===== src/rtl/operand_stack_if.sv =====
// operand_stack_if: push/pop strobes, push data and stack status for operand_stack.
// err_clr is present only when OPERAND_STACK_STICKY_ERR_EN is defined.
interface operand_stack_if #(
   parameter int WIDTH = 8,
   parameter int DEPTH = 8
);
   localparam int CNT_W = $clog2(DEPTH + 1);
   logic push, pop;
   logic [WIDTH-1:0] din, tos, nos;
   logic [CNT_W-1:0] count;
   logic empty, full, overflow, underflow;
`ifdef OPERAND_STACK_STICKY_ERR_EN
   logic err_clr;
   modport master(output push, pop, din, err_clr, input tos, nos, count, empty, full, overflow, underflow);
   modport slave(input push, pop, din, err_clr, output tos, nos, count, empty, full, overflow, underflow);
`else
   modport master(output push, pop, din, input tos, nos, count, empty, full, overflow, underflow);
   modport slave(input push, pop, din, output tos, nos, count, empty, full, overflow, underflow);
`endif
endinterface


===== src/rtl/operand_stack.sv =====
// operand_stack: LIFO operand stack feeding tos/nos to the ALU.
// Defining OPERAND_STACK_STICKY_ERR_EN makes overflow/underflow sticky until err_clr.
module operand_stack #(
   parameter int WIDTH = 8,
   parameter int DEPTH = 8
) (
   input logic clk,
   input logic rst,
   operand_stack_if.slave bus
);
   localparam int CNT_W = $clog2(DEPTH + 1);
   localparam int AW = $clog2(DEPTH);
   logic [WIDTH-1:0] stk [DEPTH];
   logic [CNT_W-1:0] sp;
   logic [AW-1:0] wr_idx;
   logic is_empty, is_full, inc, dec, wr_en, ov_evt, un_evt, ov, un;
   assign is_empty = sp == '0;
   assign is_full = sp == CNT_W'(DEPTH);
   // push+pop on a non-empty stack replaces the top in place; on an empty stack it is a plain push
   assign inc = bus.push && (bus.pop ? is_empty : !is_full);
   assign dec = bus.pop && !bus.push && !is_empty;
   assign wr_en = bus.push && (bus.pop || !is_full);
   assign wr_idx = (bus.pop && !is_empty) ? AW'(sp - 1'b1) : AW'(sp);
   assign ov_evt = bus.push && !bus.pop && is_full;
   assign un_evt = bus.pop && is_empty;
   assign bus.tos = is_empty ? '0 : stk[AW'(sp - 1'b1)];
   assign bus.nos = (sp < CNT_W'(2)) ? '0 : stk[AW'(sp - CNT_W'(2))];
   assign bus.count = sp;
   assign bus.empty = is_empty;
   assign bus.full = is_full;
   assign bus.overflow = ov;
   assign bus.underflow = un;
   // stack pointer, clamped to 0..DEPTH by the inc/dec qualification
   always_ff @(posedge clk or posedge rst) begin
      if (rst) sp <= '0;
      else if (inc) sp <= sp + 1'b1;
      else if (dec) sp <= sp - 1'b1;
   end
   // storage is never cleared; writes are dropped while reset is held
   always_ff @(posedge clk) begin
      if (wr_en && !rst) stk[wr_idx] <= bus.din;
   end
   // error flags: one-cycle pulses, or sticky with set winning over err_clr
   always_ff @(posedge clk or posedge rst) begin
      if (rst) begin
         ov <= 1'b0;
         un <= 1'b0;
      end else begin
`ifdef OPERAND_STACK_STICKY_ERR_EN
         ov <= ov_evt || (ov && !bus.err_clr);
         un <= un_evt || (un && !bus.err_clr);
`else
         ov <= ov_evt;
         un <= un_evt;
`endif
      end
   end
endmodule

===== src/flat_wrapper.sv =====
// flat-port wrapper written by rule: the top's interface ports become plain ports
module operand_stack_flat 
#(
   parameter int WIDTH = 8,
   parameter int DEPTH = 8
)
  (clk, rst, bus_push, bus_pop, bus_din, bus_tos, bus_nos, bus_count, bus_empty, bus_full, bus_overflow, bus_underflow);
  operand_stack_if #(.WIDTH(WIDTH), .DEPTH(DEPTH)) bus_i ();
  input logic clk;
  input logic rst;
  input wire logic [$bits(bus_i.push)-1:0] bus_push;
  input wire logic [$bits(bus_i.pop)-1:0] bus_pop;
  input wire logic [$bits(bus_i.din)-1:0] bus_din;
  output wire logic [$bits(bus_i.tos)-1:0] bus_tos;
  output wire logic [$bits(bus_i.nos)-1:0] bus_nos;
  output wire logic [$bits(bus_i.count)-1:0] bus_count;
  output wire logic [$bits(bus_i.empty)-1:0] bus_empty;
  output wire logic [$bits(bus_i.full)-1:0] bus_full;
  output wire logic [$bits(bus_i.overflow)-1:0] bus_overflow;
  output wire logic [$bits(bus_i.underflow)-1:0] bus_underflow;
  assign bus_i.push = bus_push;
  assign bus_i.pop = bus_pop;
  assign bus_i.din = bus_din;
  assign bus_tos = bus_i.tos;
  assign bus_nos = bus_i.nos;
  assign bus_count = bus_i.count;
  assign bus_empty = bus_i.empty;
  assign bus_full = bus_i.full;
  assign bus_overflow = bus_i.overflow;
  assign bus_underflow = bus_i.underflow;
  operand_stack #(.WIDTH(WIDTH), .DEPTH(DEPTH)) u_core (.clk(clk), .rst(rst), .bus(bus_i));
endmodule

===== config.mk =====
export PLATFORM = ihp-sg13g2
export DESIGN_NAME = operand_stack_flat
export DESIGN_NICKNAME = d
export VERILOG_FILES = /design/src/rtl/operand_stack_if.sv /design/src/rtl/operand_stack.sv /design/src/flat_wrapper.sv
export SDC_FILE = /design/constraint.sdc
export NUM_CORES = 1
export LEC_CHECK = 0
export ABC_AREA = 1
export BUFFER_PORTS_ARGS = -buffer_cell sg13g2_buf_2
export CAP_MARGIN = 20
export CORE_MARGIN = 17
export CORE_UTILIZATION = 55
export DETAILED_ROUTE_END_ITERATION = 6
export PLACE_DENSITY = 0.77
export SLEW_MARGIN = 20
export SYNTH_ARGS = -nofsm -noshare
export SYNTH_HDL_FRONTEND = slang
export SYNTH_SLANG_ARGS = --single-unit
export TNS_END_PERCENT = 50

===== constraint.sdc =====
create_clock -name clk -period 3.6 [get_ports clk]
set_clock_uncertainty 0.15 [all_clocks]
set_input_delay 0.72 -clock clk [delete_from_list [all_inputs] [get_ports clk]]
set_output_delay 0.72 -clock clk [all_outputs]
set_load 0.01 [all_outputs]

Word-level counts from Yosys, hierarchy flattened
Memory sizes are Yosys's and may differ from the RTL's. Cells that the tools add are included.

Equality and inequality tests: 1. Reductions and logical operators: 17. Mux-type cells: 8. Add/sub/neg operators: 3. Order comparisons: 1.

Operators by type and width (count): two-way mux 8 bit (2); logical AND 1 bit (9); two-way mux 4 bit (2); zero test 1 bit (5); adder 4 x 1 -> 4 bit (second input constant) (1); == test 4 bit (second input constant) (1); zero test 4 bit (1); < comparator 4 x 2 -> 1 bit (second input constant) (1); subtractor 4 x 1 -> 4 bit (second input constant) (1); two-way mux 1 bit (3); two-way mux 3 bit (1); subtractor 3 x 2 -> 3 bit (second input constant) (1); nonzero test 2 bit (1); logical OR 1 bit (1).

Flip-flop bits (word level): 6. Memories: 1. Word-level logic and storage cells: 34. RAM bits: 64. Input port bits: 12.

Memory list: u_core.stk (words 8, bits a word 8, rd ports 2, clocked after memory_dff 0, write ports 1, line operand_stack.sv:13) `logic [WIDTH-1:0] stk [DEPTH];`.

Longest topological paths before layout
Gate-level depths: netlist of the first run.

Depth after elaboration: 7. Depth in mapped cells: 12.

Least setup slack after synthesis of the first run
OpenSTA, ideal clock, no wires.

Kind: register to output. Start: reg u_core.sp[1], in the netlist u_core.bus.count[1]. End: out bus_nos[3]. Path slack: 1.737 ns. Cell stages (with the launch flop): 7. Path buffers: 2. Arrival: 0.993 ns. Path through: dfrbpq_1 > buf_2 > inv_1 > buf_1 > nand3_1 > a21o_1 > a21oi_1.

Word-level cells in the longest chain between the ends: 3. Elaborated cells between the ends (all ways): 4. Classes of those cells: add/sub: 1; order compare: 1; mux: 1; memory: 1.

Ends and longest elaborated chain: from (decl) (line operand_stack.sv:14) `logic [CNT_W-1:0] sp;`; from (signal assigned) (line operand_stack.sv:36) `else if (inc) sp <= sp + 1'b1;`; from (signal assigned) (line operand_stack.sv:37) `else if (dec) sp <= sp - 1'b1;`; subtractor 3 x 2 -> 3 bit (line operand_stack.sv:27) `assign bus.nos = (sp < CNT_W'(2)) ? '0 : stk[AW'(sp - CNT_W'(2))];`; memory read (8 x 8 bit); two-way mux 8 bit (*) (line operand_stack.sv:27); to (decl) (line flat_wrapper.sv:15) `output wire logic [$bits(bus_i.nos)-1:0] bus_nos;`.

Mark *: on every way between the ends. The rest lies on a longest branch, timed or not.

Worst setup path in the final report of the first run
Start: reg u_core.sp[1], in the netlist u_core.bus.count[1]. End: out bus_tos[2].

Word-level cells in the longest chain between the ends: 3. Elaborated cells between the ends (all ways): 4. Classes of those cells: add/sub: 1; mux: 1; reduce/logical: 1; memory: 1.

Ends and longest elaborated chain: subtractor 4 x 1 -> 4 bit (line operand_stack.sv:26) `assign bus.tos = is_empty ? '0 : stk[AW'(sp - 1'b1)];`; memory read (8 x 8 bit); two-way mux 8 bit (*) (line operand_stack.sv:26); to (decl) (line flat_wrapper.sv:14) `output wire logic [$bits(bus_i.tos)-1:0] bus_tos;`.

Marks and branches as above.

==> flow_metrics.tcl, run 1 <==
set metrics [dict create \
    metal2_length_mm 8.347 \
    syn_avg_cell_area_um2 13.83 \
    cts_resized 0 \
    placement.cell_area_um2 8417 \
    drive_gt1_share_pct 11.61 \
    grt_start_max_net_pins 17 \
    floorplan.io_pins 36 \
    grt_pass1_vias 4264 \
    grt_use_total_pct 10.34 \
    post_synth_main_area_contributors "sg13g2_dfrbpq_1 (44%), sg13g2_nand2_1 (16%), sg13g2_nand3_1 (10%)" \
    grt_pass1_wl_mm 27.58 \
    antenna_cells_inserted 0 \
    finalSetupViolCount 0 \
    worstPathArrival_ns 1.93 \
    drv_fanout 1 \
    cts_h_tree_depth 4 \
    slew_viol_final 0 \
    outcome "finished, violations left" \
    max_incr_delay_on_cp_ns 0.21 \
    path_common_cell "sg13g2_buf_1" \
    irDropWorstVdd_uv 7934 \
    initial_antenna_violation_count 0 \
    core-area_um2 13890 \
    synth_cell_types 27 \
    synth.yosys.warnings 1 \
    min_path_type "reg2reg" \
    synth_largest_area_cell "sg13g2_dfrbpq_1" \
    synthDominantCellAreaShare_pct 43.96 \
    num_rows 31 \
    wl_metal4_mm 1.174 \
    post-route-period-util_pct 77.89 \
    netlist_instances 564 \
    floorplan.initialDensity_pct 56.16 \
    critical_path.startpoint_type "register" \
    tapCellCount 0 \
    period_needed_ns 2.804 \
    setup.worst_path.start "u_core.bus.count[1]$_DFFE_PP0P_" \
    ant_nets 0 \
    cts_tree "done" \
    cts_post_setup_buffers_inserted 0 \
    p_leak_uw 0.3541 \
    post-synth-top-count-cell "sg13g2_nand2_1" \
    rsz0062_at_grt "no" \
    maxCapViolCount 0 \
    timing_worst_setup_path_type "reg2out" \
    netlist_area_um2 7802 \
    final_net_count 693 \
    total_metal3_wirelength_after_detailed_routing_mm 7.689 \
    first_iter_violations 372 \
    cts_buffer_depth 2 \
    timing.critical_path.required_ns 2.73 \
    synthFlopType "sg13g2_dfrbpq_1" \
    synthToLayoutAreaGrowth_pct 13.60 \
    synth.cells.most_frequent "sg13g2_nand2_1 (168), sg13g2_nand3_1 (86), sg13g2_dfrbpq_1 (70)" \
    design_area_um2 8863 \
    timing.critical_path.slowest_stage_cell "sg13g2_dfrbpq_1" \
    wl_per_cell_um 25.02 \
    multiInputGateArea_um2 3727 \
    routed-via-count 4271 \
    numCtsBuffers 17 \
    fillerInstances 746 \
    clock_input_transition_at_the_sequential_cells_of_the_worst_setup_and_hold_paths_ns 0.03 \
    timing.critical_path.fanout_max 8 \
    crit-reg2reg-launch "u_core.bus.count[1]$_DFFE_PP0P_" \
    violations "max-fanout violations" \
    die_h_um 153.1 \
    crit_path_cell_trace "buf_1, buf_1, nand2_2, inv_2, buf_1, nor2_2, a22oi_1, nand3_1, nand2_1, a21oi_1, buf_2" \
    timing.max_slew.rel_slack_pct 88.34 \
    cts.sink_count 70 \
    finalWeightedCongestion 0.5815 \
    setup_total_negative_slack_ns 0 \
    ys_seq_area_share_pct 43.96 \
    cts_hold_buffers 0 \
    max_freq_ghz 0.3566 \
    placement.setup.worst_slack_ns 1.183 \
    worst_slew_pin_slew_ns 0.2924 \
    source_of_the_worst_hold_timing_path "u_core.stk[0][1]$_DFFE_PP_" \
    clock_latency_ns 0.34 \
    floorplan.die.width_um 153.1 \
    drt-total-wl_mm 17.24 \
    overflow 0 \
    power-per-cell-area_nw_per_um2 446.7 \
    via_per_inst 6.199 \
    remaining_drc_errors 0 \
    timing_hold_violations_final 0 \
    root_buffer "sg13g2_buf_4" \
    synth.ff_latch_count 70 \
    port_buffers 35 \
    sequential_cell_area_um2 3429 \
    critical_path.endpoint_type "output pin" \
    first_pass_iters 7 \
    die_area_um2 23440 \
    hpwl_detailed_mm 13.60 \
    setup_ws_ns 0.7958 \
]
## layer usage
metal / vias to the layer above / GRT usage (%) / part of all wire, %
Metal5: - / 0 / 0.16
Metal4: 7 / 0.6440 / 6.8
Metal3: 218 / 16.22 / 45
Metal2: 1939 / 25.68 / 48
Metal1: 2107 / - / -
## metrics by stage
step / utilization, % / power [uW] / hold slack, ns / cells
floorplan: - / 2835 / 0.1134 / 627
finish: 63.80 / 3959 / 0.1353 / 689
CTS: 63.80 / 3944 / 0.1385 / 689
global route: 63.80 / 4204 / 0.1522 / 689
detailed placement: 60.59 / 3368 / 0.1282 / 662
global placement: 60.59 / 3318 / 0.1272 / 662
## layout by cell type (no fill, tap or decap)
cell type	n
sg13g2_buf_2	35
sg13g2_tiehi	64
sg13g2_nor3_1	1
sg13g2_a22oi_1	18
sg13g2_xnor2_1	3
sg13g2_inv_1	36
sg13g2_a21oi_1	32
sg13g2_nand3_1	86
sg13g2_nor2_1	16
sg13g2_nor2b_1	4
sg13g2_a21o_1	5
sg13g2_nand3b_1	1
sg13g2_inv_2	2
sg13g2_nand2_2	19
sg13g2_buf_8	16
sg13g2_inv_4	1
sg13g2_o21ai_1	39
sg13g2_nor4_1	1
sg13g2_nand4_1	2
sg13g2_nand2_1	168
sg13g2_dfrbpq_1	70
sg13g2_nand2b_1	6
sg13g2_mux2_1	12
sg13g2_nor2_2	6
sg13g2_buf_4	1
sg13g2_buf_1	43
sg13g2_a221oi_1	2
## sequential cells by signal (all words and copies together), names as in the netlist
| name | flops |
|---|---|
| u_core.bus.count | 4 |
| u_core.bus.underflow | 1 |
| u_core.stk | 64 |
| u_core.bus.overflow | 1 |
## where the power goes
group / internal (uW) / switching, uW
Sequential: 1530 / 185
Combinational: 622 / 1060
Clock: 343 / 225
## worst max-delay path, delay by kind of cell, from the launching register on
| family | cells | cell delay [ns] |
|---|---|---|
| AO/OA/AOI/OAI | 2 | 0.15 |
| AND/OR/NAND/NOR | 4 | 0.43 |
| flip-flops | 1 | 0.21 |
| buffers and inverters | 5 | 0.81 |
## path summary, 6_finish.rpt
path / endpoint / slack [ns] / cells past startpoint
max: bus_tos[2] / 0.80 / 11
min: u_core.stk[0][1]$_DFFE_PP_ / 0.14 / 2
max reg2reg: u_core.stk[3][5]$_DFFE_PP_ / 1.15 / 13
min reg2reg: u_core.stk[0][1]$_DFFE_PP_ / 0.14 / 2
max in group asynchronous: u_core.bus.overflow$_DFF_PP0_ / 2.69 / 2
min in group asynchronous: u_core.bus.count[0]$_DFFE_PP0P_ / 0.57 / 2
## area by class of cell
type / count / area share [%]
inverter: 29 / 1.883
tie: 64 / 5.241
sequential: 70 / 38.69
clock inverter: 10 / 0.6141
clock buffer: 17 / 4.422
multi-input combinational: 421 / 42.05
timing repair buffer: 78 / 7.103
## kinds of logic after synthesis
| kind of cell | share of synthesized area, % |
|---|---|
| xor gates and xnor gates | 0.5582 |
| DFF | 43.96 |
| muxes | 2.791 |
| buffers and inverters | 8.187 |
| other | 0.09303 |
| AOI/OAI and AO/OA | 11.95 |
| and+or+nand+nor | 32.47 |
(Power assumes the default switching activity.)
==> run 2: changes to the inputs <==
Settings changed: ABC_AREA 1 to 0, CORE_UTILIZATION 55 to 54, PLACE_DENSITY 0.77 to 0.79.
Clock period 3.6 ns to 2.4 ns, I/O delays scaled along.
==> run 2 against run 1 <==
Effect of this change: the flow still finishes with violations (max-fanout violations); via count decreased by 27%; register-to-register slack worse by 0.74 ns; core utilization increased by 0.83 points; critical path depth shrank 4; non-clock buffer count is 6 lower; clock power grew 49%; final cell count shrank 29%; wire length down 17%; design area is 4.0% lower; worst hold slack better by 0.043 ns; combinational power is 30% higher; sequential power is 53% higher.
==> flow_metrics.tcl, run 2 <==
set metrics [dict create \
    worst-r2r-setup-slack_ns 0.41 \
    rsz0062_at_grt "no" \
    post-place-cells 465 \
    port_buffers 35 \
    synthDominantCellAreaShare_pct 46.58 \
    synthToLayoutAreaGrowth_pct 15.62 \
    crit-reg2reg-capture "u_core.stk[4][3]$_DFFE_PP_" \
    timing.critical_path.fanout_max 8 \
    numCtsBuffers 17 \
    ant_nets 0 \
    min_path_type "in2reg" \
    ys_seq_area_share_pct 46.58 \
    hold_path_depth 2 \
    synth.yosys.warnings 1 \
    cts.sink_count 70 \
    source_of_the_worst_hold_timing_path "bus_pop" \
    p_leak_uw 0.3406 \
    finalWeightedCongestion 0.4814 \
    initial_antenna_violation_count 0 \
    outcome "finished, violations left" \
    maxCapViolCount 0 \
    fin_cells 492 \
    syn_avg_cell_area_um2 19.95 \
    post-synth-top-count-cell "sg13g2_mux2_1" \
    synthFlopType "sg13g2_dfrbpq_1" \
    power-per-cell-area_nw_per_um2 662.9 \
    drive_gt1_share_pct 12.60 \
    antenna_cells_inserted 0 \
    grt_start_max_net_pins 17 \
    mostFrequentLayoutCell "sg13g2_mux2_1" \
    clock_input_transition_at_the_sequential_cells_of_the_worst_setup_and_hold_paths_ns 0.03 \
    largest_register_ff_count 64 \
    worst_slew_pin_slew_ns 0.3632 \
    timing_worst_setup_path_type "reg2out" \
    worstPathArrival_ns 1.63 \
    tapCellCount 0 \
    registers.top_by_ff_count "u_core.stk" \
    worstRegToRegCells 6 \
    setup_total_negative_slack_ns 0 \
    timing_hold_violations_final 0 \
    period_needed_ns 2.263 \
    grt_use_total_pct 8.963 \
    critical_path.startpoint_type "register" \
    root_buffer "sg13g2_buf_4" \
    netlist_instances 369 \
    floorplan.io_pins 36 \
    core-area_um2 13170 \
    grt_pass1_vias 3232 \
    finalSetupViolCount 0 \
    hpwl_detailed_mm 10.72 \
    clock_latency_ns 0.33 \
    violations "max-fanout violations" \
    first_pass_iters 4 \
    first_iter_violations 221 \
    grt_pass1_wl_mm 22.10 \
    fin_worst_hold_slack_ns 0.1779 \
    critical_path.endpoint_type "output pin" \
    routed-via-count 3128 \
    die_h_um 150.8 \
    drt-total-wl_mm 14.24 \
    irDropWorstVdd_uv 7156 \
    post_synth_main_area_contributors "sg13g2_dfrbpq_1 (47%), sg13g2_mux2_1 (23%), sg13g2_mux4_1 (5.7%)" \
    netlist_area_um2 7363 \
    drv_fanout 1 \
    floorplan.initialDensity_pct 55.90 \
    synth_largest_area_cell "sg13g2_dfrbpq_1" \
    floorplan.die.width_um 150.8 \
    cts_buffer_depth 2 \
    timing.critical_path.required_ns 1.77 \
    via_per_inst 6.358 \
    synth.cells.most_frequent "sg13g2_mux2_1 (93), sg13g2_dfrbpq_1 (70), sg13g2_a21oi_1 (22)" \
    timing.max_slew.rel_slack_pct 85.52 \
    most_frequent_cells_in_the_layout "sg13g2_mux2_1 (93), sg13g2_dfrbpq_1 (70), sg13g2_tiehi (64), sg13g2_buf_2 (41), sg13g2_buf_1 (31)" \
    min_delay_worst_endpoint "u_core.bus.underflow$_DFF_PP0_" \
    cts_h_tree_depth 4 \
    cts_post_setup_buffers_inserted 0 \
    synth_cell_types 31 \
    synth.ff_latch_count 70 \
    crit-reg2reg-launch "u_core.bus.count[0]$_DFFE_PP0P_" \
    slew_viol_final 0 \
    die_area_um2 22730 \
    num_rows 30 \
    max_freq_ghz 0.4418 \
    final_net_count 496 \
    wl_per_cell_um 28.94 \
    overflow 0 \
    remaining_drc_errors 0 \
    post-route-period-util_pct 94.30 \
    cts_tree "done" \
]
run 2: cell types whose count changed after synthesis, sizes merged, moves of 9 or more:
cell | before | now
nand3 | 86 | 7
a21oi | 32 | 22
mux2 | 12 | 93
o21ai | 39 | 16
and2 | 0 | 13
inv | 29 | 7
mux4 | 0 | 11
nor2 | 22 | 6
nand2 | 187 | 16
nor2b | 4 | 13
nand2b | 6 | 17
run 2: stage by stage:
stage | total power [uW] | util [%] | setup WS, ns | cell area, um^2
detailed placement | 4791 | 61.14 | 0.3856 | 8054
global route | 5964 | 64.63 | 0.01238 | 8513
finish | 5643 | 64.63 | 0.1368 | 8513
floorplan | 4139 | - | 0.7338 | 7820
CTS | 5658 | 64.53 | 0.06358 | 8500
global placement | 4730 | 61.14 | 0.4394 | 8054
run 2: timing repair:
item                                    in CTS  in global routing
hold buffers                                 0                  0
resized for setup                            0                  4
endpoints found under the setup margin       0                  4
run 2: kinds of logic (layout without fill, tap and decap cells):
group                  after synthesis  in the layout  share of synthesized area, %
AO/OA/AOI/OAI                       61             61                         8.446
XOR/XNOR                             2              2                        0.3943
buffers and inverters               46            106                         5.422
flip-flops                          70             70                         46.58
multiplexers                       104            104                         28.61
other                                1             64                       0.09858
AND/OR/NAND/NOR                     85             85                         10.45
run 2: worst max-delay path: stages, from the launching register on:
cell	delay, ns
sg13g2_dfrbpq_1	0.31
sg13g2_buf_1	0.25
sg13g2_buf_1	0.24
sg13g2_nand2b_1	0.12
sg13g2_a21oi_1	0.07
sg13g2_nor4_1	0.14
sg13g2_a21oi_1	0.07
sg13g2_buf_2	0.10
run 2: power by group:
part / switching (uW) / internal (uW) / total, uW
clock: 334 / 514 / 849
combinational: 990 / 1190 / 2180
sequential: 305 / 2310 / 2620
total: 1630 / 4010 / 5640
run 2: worst max-delay path by stage:
stage	to	start	depth (start not counted)
2_1_floorplan	bus_nos[1]	u_core.bus.count[0]$_DFFE_PP0P_	6
3_3_place_gp	bus_nos[5]	u_core.bus.count[1]$_DFFE_PP0P_	6
3_5_place_dp	u_core.stk[4][3]$_DFFE_PP_	bus_pop	7
4_1_cts	bus_tos[0]	u_core.bus.count[0]$_DFFE_PP0P_	7
5_1_grt	bus_tos[6]	u_core.bus.count[0]$_DFFE_PP0P_	5
6_report	bus_nos[1]	u_core.bus.count[0]$_DFFE_PP0P_	7
run 2: final cells by class:
| cell class | count | area (um^2) |
|---|---|---|
| fillers | 658 | 4659 |
| flip-flops and latches | 70 | 3429 |
| clock inverters | 10 | 54.43 |
| repair buffers | 72 | 596.9 |
| multi-input cells | 252 | 3536 |
| clock buffers | 17 | 391.9 |
| tie cells | 64 | 464.5 |
| inverters | 7 | 39.92 |
run 2: routing by layer:
metal / track usage (%) / vias to the layer above / routed length (um) / part of all wire [%]
Metal4: 0.3057 / 0 / 867 / 6.1
Metal3: 14.25 / 129 / 6365 / 45
Metal2: 22.22 / 1432 / 7006 / 49
Metal1: - / 1567 / - / -
Metal5: 0 / - / 0 / 0
==> run 3: changes to the inputs <==
==> constraint.sdc (replaced) <==
create_clock -name clk -period 2.4 [get_ports clk]
set_clock_uncertainty 0.15 [all_clocks]
set_input_delay 0.24 -clock clk [delete_from_list [all_inputs] [get_ports clk]]
set_output_delay 0.24 -clock clk [all_outputs]
set_load 0.01 [all_outputs]
==> run 3 against run 2 <==
Effect of this change: the flow still finishes with violations (max-fanout violations); register-to-register slack improved by 0.07 ns; sequential share of layout area decreased by 0.28 points; fmax is 2.8% higher; final cell count rose by 0.81%; non-clock buffer count grew 4; wire length increased by 0.35%; clock power is essentially flat; clock-buffer cell count unchanged; via count rose by 1.1%.
==> flow_metrics.tcl, run 3 (synthesis results as in run 2) <==
set metrics [dict create \
    maxCapViolCount 0 \
    die_area_um2 22730 \
    grt_use_total_pct 8.999 \
    fillerInstances 648 \
    p_leak_uw 0.3397 \
    routed-via-count 3161 \
    worst-r2r-setup-slack_ns 0.48 \
    worst_slew_pin_slew_ns 0.4094 \
    timing.critical_path.depth 7 \
    hold_path_depth 2 \
    comb_power_share_pct 38.8 \
    cts_h_tree_depth 4 \
    timing_worst_setup_path_type "reg2out" \
    power.share.clock_pct 15.0 \
    post-route-period-util_pct 91.73 \
    switching_share_pct 28.97 \
    worstRegToRegCells 6 \
    tapCellCount 0 \
    fin_cells 496 \
    port_buffers 35 \
    placement.cell_area_um2 8045 \
    fin_worst_hold_slack_ns 0.01075 \
    floorplan.io_pins 36 \
    irDropWorstVdd_uv 7478 \
    violations "max-fanout violations" \
    intPower_uw 4010 \
    largest_register_ff_count 64 \
    final_net_count 500 \
    initial_antenna_violation_count 0 \
    power-per-cell-area_nw_per_um2 658.5 \
    cts_tree "done" \
    via_per_inst 6.373 \
    hpwl_detailed_mm 10.82 \
    overflow 0 \
    critical_path.startpoint_type "register" \
    remaining_drc_errors 0 \
    cts_post_setup_buffers_inserted 0 \
    timing_hold_violations_final 0 \
    drt-total-wl_mm 14.29 \
    grt_pass1_wl_mm 22.23 \
    core-area_um2 13170 \
    multiInputGateArea_um2 3527 \
    timing.max_slew.rel_slack_pct 83.67 \
    num_rows 30 \
    min_path_type "in2reg" \
    grt_start_max_net_pins 17 \
    die_h_um 150.8 \
    clock_latency_ns 0.34 \
    numCtsBuffers 17 \
    design_area_um2 8573 \
    timing.critical_path.fanout_max 8 \
    max_freq_ghz 0.4542 \
    outcome "finished, violations left" \
    period_needed_ns 2.202 \
    finalWeightedCongestion 0.4762 \
    floorplan.initialDensity_pct 55.90 \
    crit-reg2reg-launch "u_core.bus.count[1]$_DFFE_PP0P_" \
    rsz0062_at_grt "no" \
    crit_path_cell_trace "buf_1, buf_1, buf_1, mux2_1, a22oi_1, a21oi_1, buf_2" \
    synthToLayoutAreaGrowth_pct 16.44 \
    drive_gt1_share_pct 11.49 \
    drv_fanout 1 \
    registers.top_by_ff_count "u_core.stk" \
    cts.sink_count 70 \
    path_common_cell "sg13g2_buf_1" \
    setup_total_negative_slack_ns 0 \
    first_iter_violations 236 \
    finalSetupViolCount 0 \
    crit_buf_inv 4 \
    timing.critical_path.required_ns 2.01 \
    grt_pass1_vias 3259 \
    most_frequent_cells_in_the_layout "sg13g2_mux2_1 (93), sg13g2_dfrbpq_1 (70), sg13g2_tiehi (64), sg13g2_buf_2 (38), sg13g2_buf_1 (33)" \
    cts_hold_buffers 2 \
    crit-reg2reg-capture "u_core.stk[4][5]$_DFFE_PP_" \
    floorplan.die.width_um 150.8 \
    crit_path_end "bus_nos[5]" \
    net_switching_power_uw 1636 \
    mostFrequentLayoutCell "sg13g2_mux2_1" \
    clock_input_transition_at_the_sequential_cells_of_the_worst_setup_and_hold_paths_ns 0.03 \
    timing.critical_path.slowest_stage_cell "sg13g2_dfrbpq_1" \
    cts_resized 0 \
    wl_per_cell_um 28.81 \
    slew_viol_final 0 \
    power_frac_seq_pct 46.2 \
    first_pass_iters 4 \
    ant_nets 0 \
    sequential_cell_area_um2 3429 \
    setup.worst_path.start "u_core.bus.count[0]$_DFFE_PP0P_" \
    post-route-util_pct 65.08 \
    cts_buffer_depth 2 \
    crit_family "buffers and inverters" \
    worstPathArrival_ns 1.81 \
    max_incr_delay_on_cp_ns 0.27 \
    post-place-cells 464 \
    antenna_cells_inserted 0 \
    critical_path.endpoint_type "output pin" \
    root_buffer "sg13g2_buf_4" \
]
## run 3: cell count changes in the layout (fill, tap and decap cells not counted), sizes merged
cell / delta
dlygate4sd3: +5
buf: -1
## run 3: final cells by class
| type | instances | share of cell area, % |
|---|---|---|
| sequential | 70 | 40.00 |
| clock buffer | 17 | 4.571 |
| inverter | 7 | 0.4656 |
| tie | 64 | 5.418 |
| multi-input combinational | 252 | 41.14 |
| clock inverter | 10 | 0.6349 |
| timing repair buffer | 76 | 7.767 |
## run 3: metal layers
metal / routed length (um) / up-vias / share of wire (%) / track usage [%]
Metal5: 148 / - / 1.0 / 0
Metal2: 7046 / 1449 / 49 / 21.55
Metal1: - / 1580 / - / -
Metal3: 6429 / 121 / 45 / 14.66
Metal4: 665 / 11 / 4.7 / 0.6115
## run 3: through the flow
step / total power (uW) / setup WS (ns)
final: 5646 / 0.1985
after global routing: 5967 / 0.09062
after CTS: 5653 / 0.2199
after detailed placement: 4791 / 0.4561
after global placement: 4733 / 0.5895
after floorplan: 4139 / 0.9738
## run 3: worst min path at each step
stage / start / end
5_1_grt: bus_din[3] / u_core.stk[0][3]$_DFFE_PP_
6_report: bus_din[4] / u_core.stk[5][4]$_DFFE_PP_
4_1_cts: bus_din[1] / u_core.stk[7][1]$_DFFE_PP_
3_3_place_gp: u_core.stk[3][4]$_DFFE_PP_ / u_core.stk[3][4]$_DFFE_PP_
3_5_place_dp: u_core.stk[7][5]$_DFFE_PP_ / u_core.stk[7][5]$_DFFE_PP_
2_1_floorplan: u_core.stk[3][6]$_DFFE_PP_ / u_core.stk[3][6]$_DFFE_PP_
## run 3: power groups by stage
stage | logic [uW] | clock network [uW] | registers [uW]
CTS | 2190 | 855 | 2610
global placement | 2130 | 0 | 2600
detailed placement | 2170 | 0 | 2620
global route | 2400 | 907 | 2660
floorplan | 1640 | 0 | 2500
finish | 2190 | 847 | 2610
## run 3: worst reg2reg max path, stage delays in order (launching register included)
cell	delay, ns
sg13g2_dfrbpq_1	0.25
sg13g2_buf_1	0.19
sg13g2_nor2_1	0.20
sg13g2_a221oi_1	0.28
sg13g2_nand3_1	0.36
sg13g2_buf_1	0.20
sg13g2_mux2_1	0.15
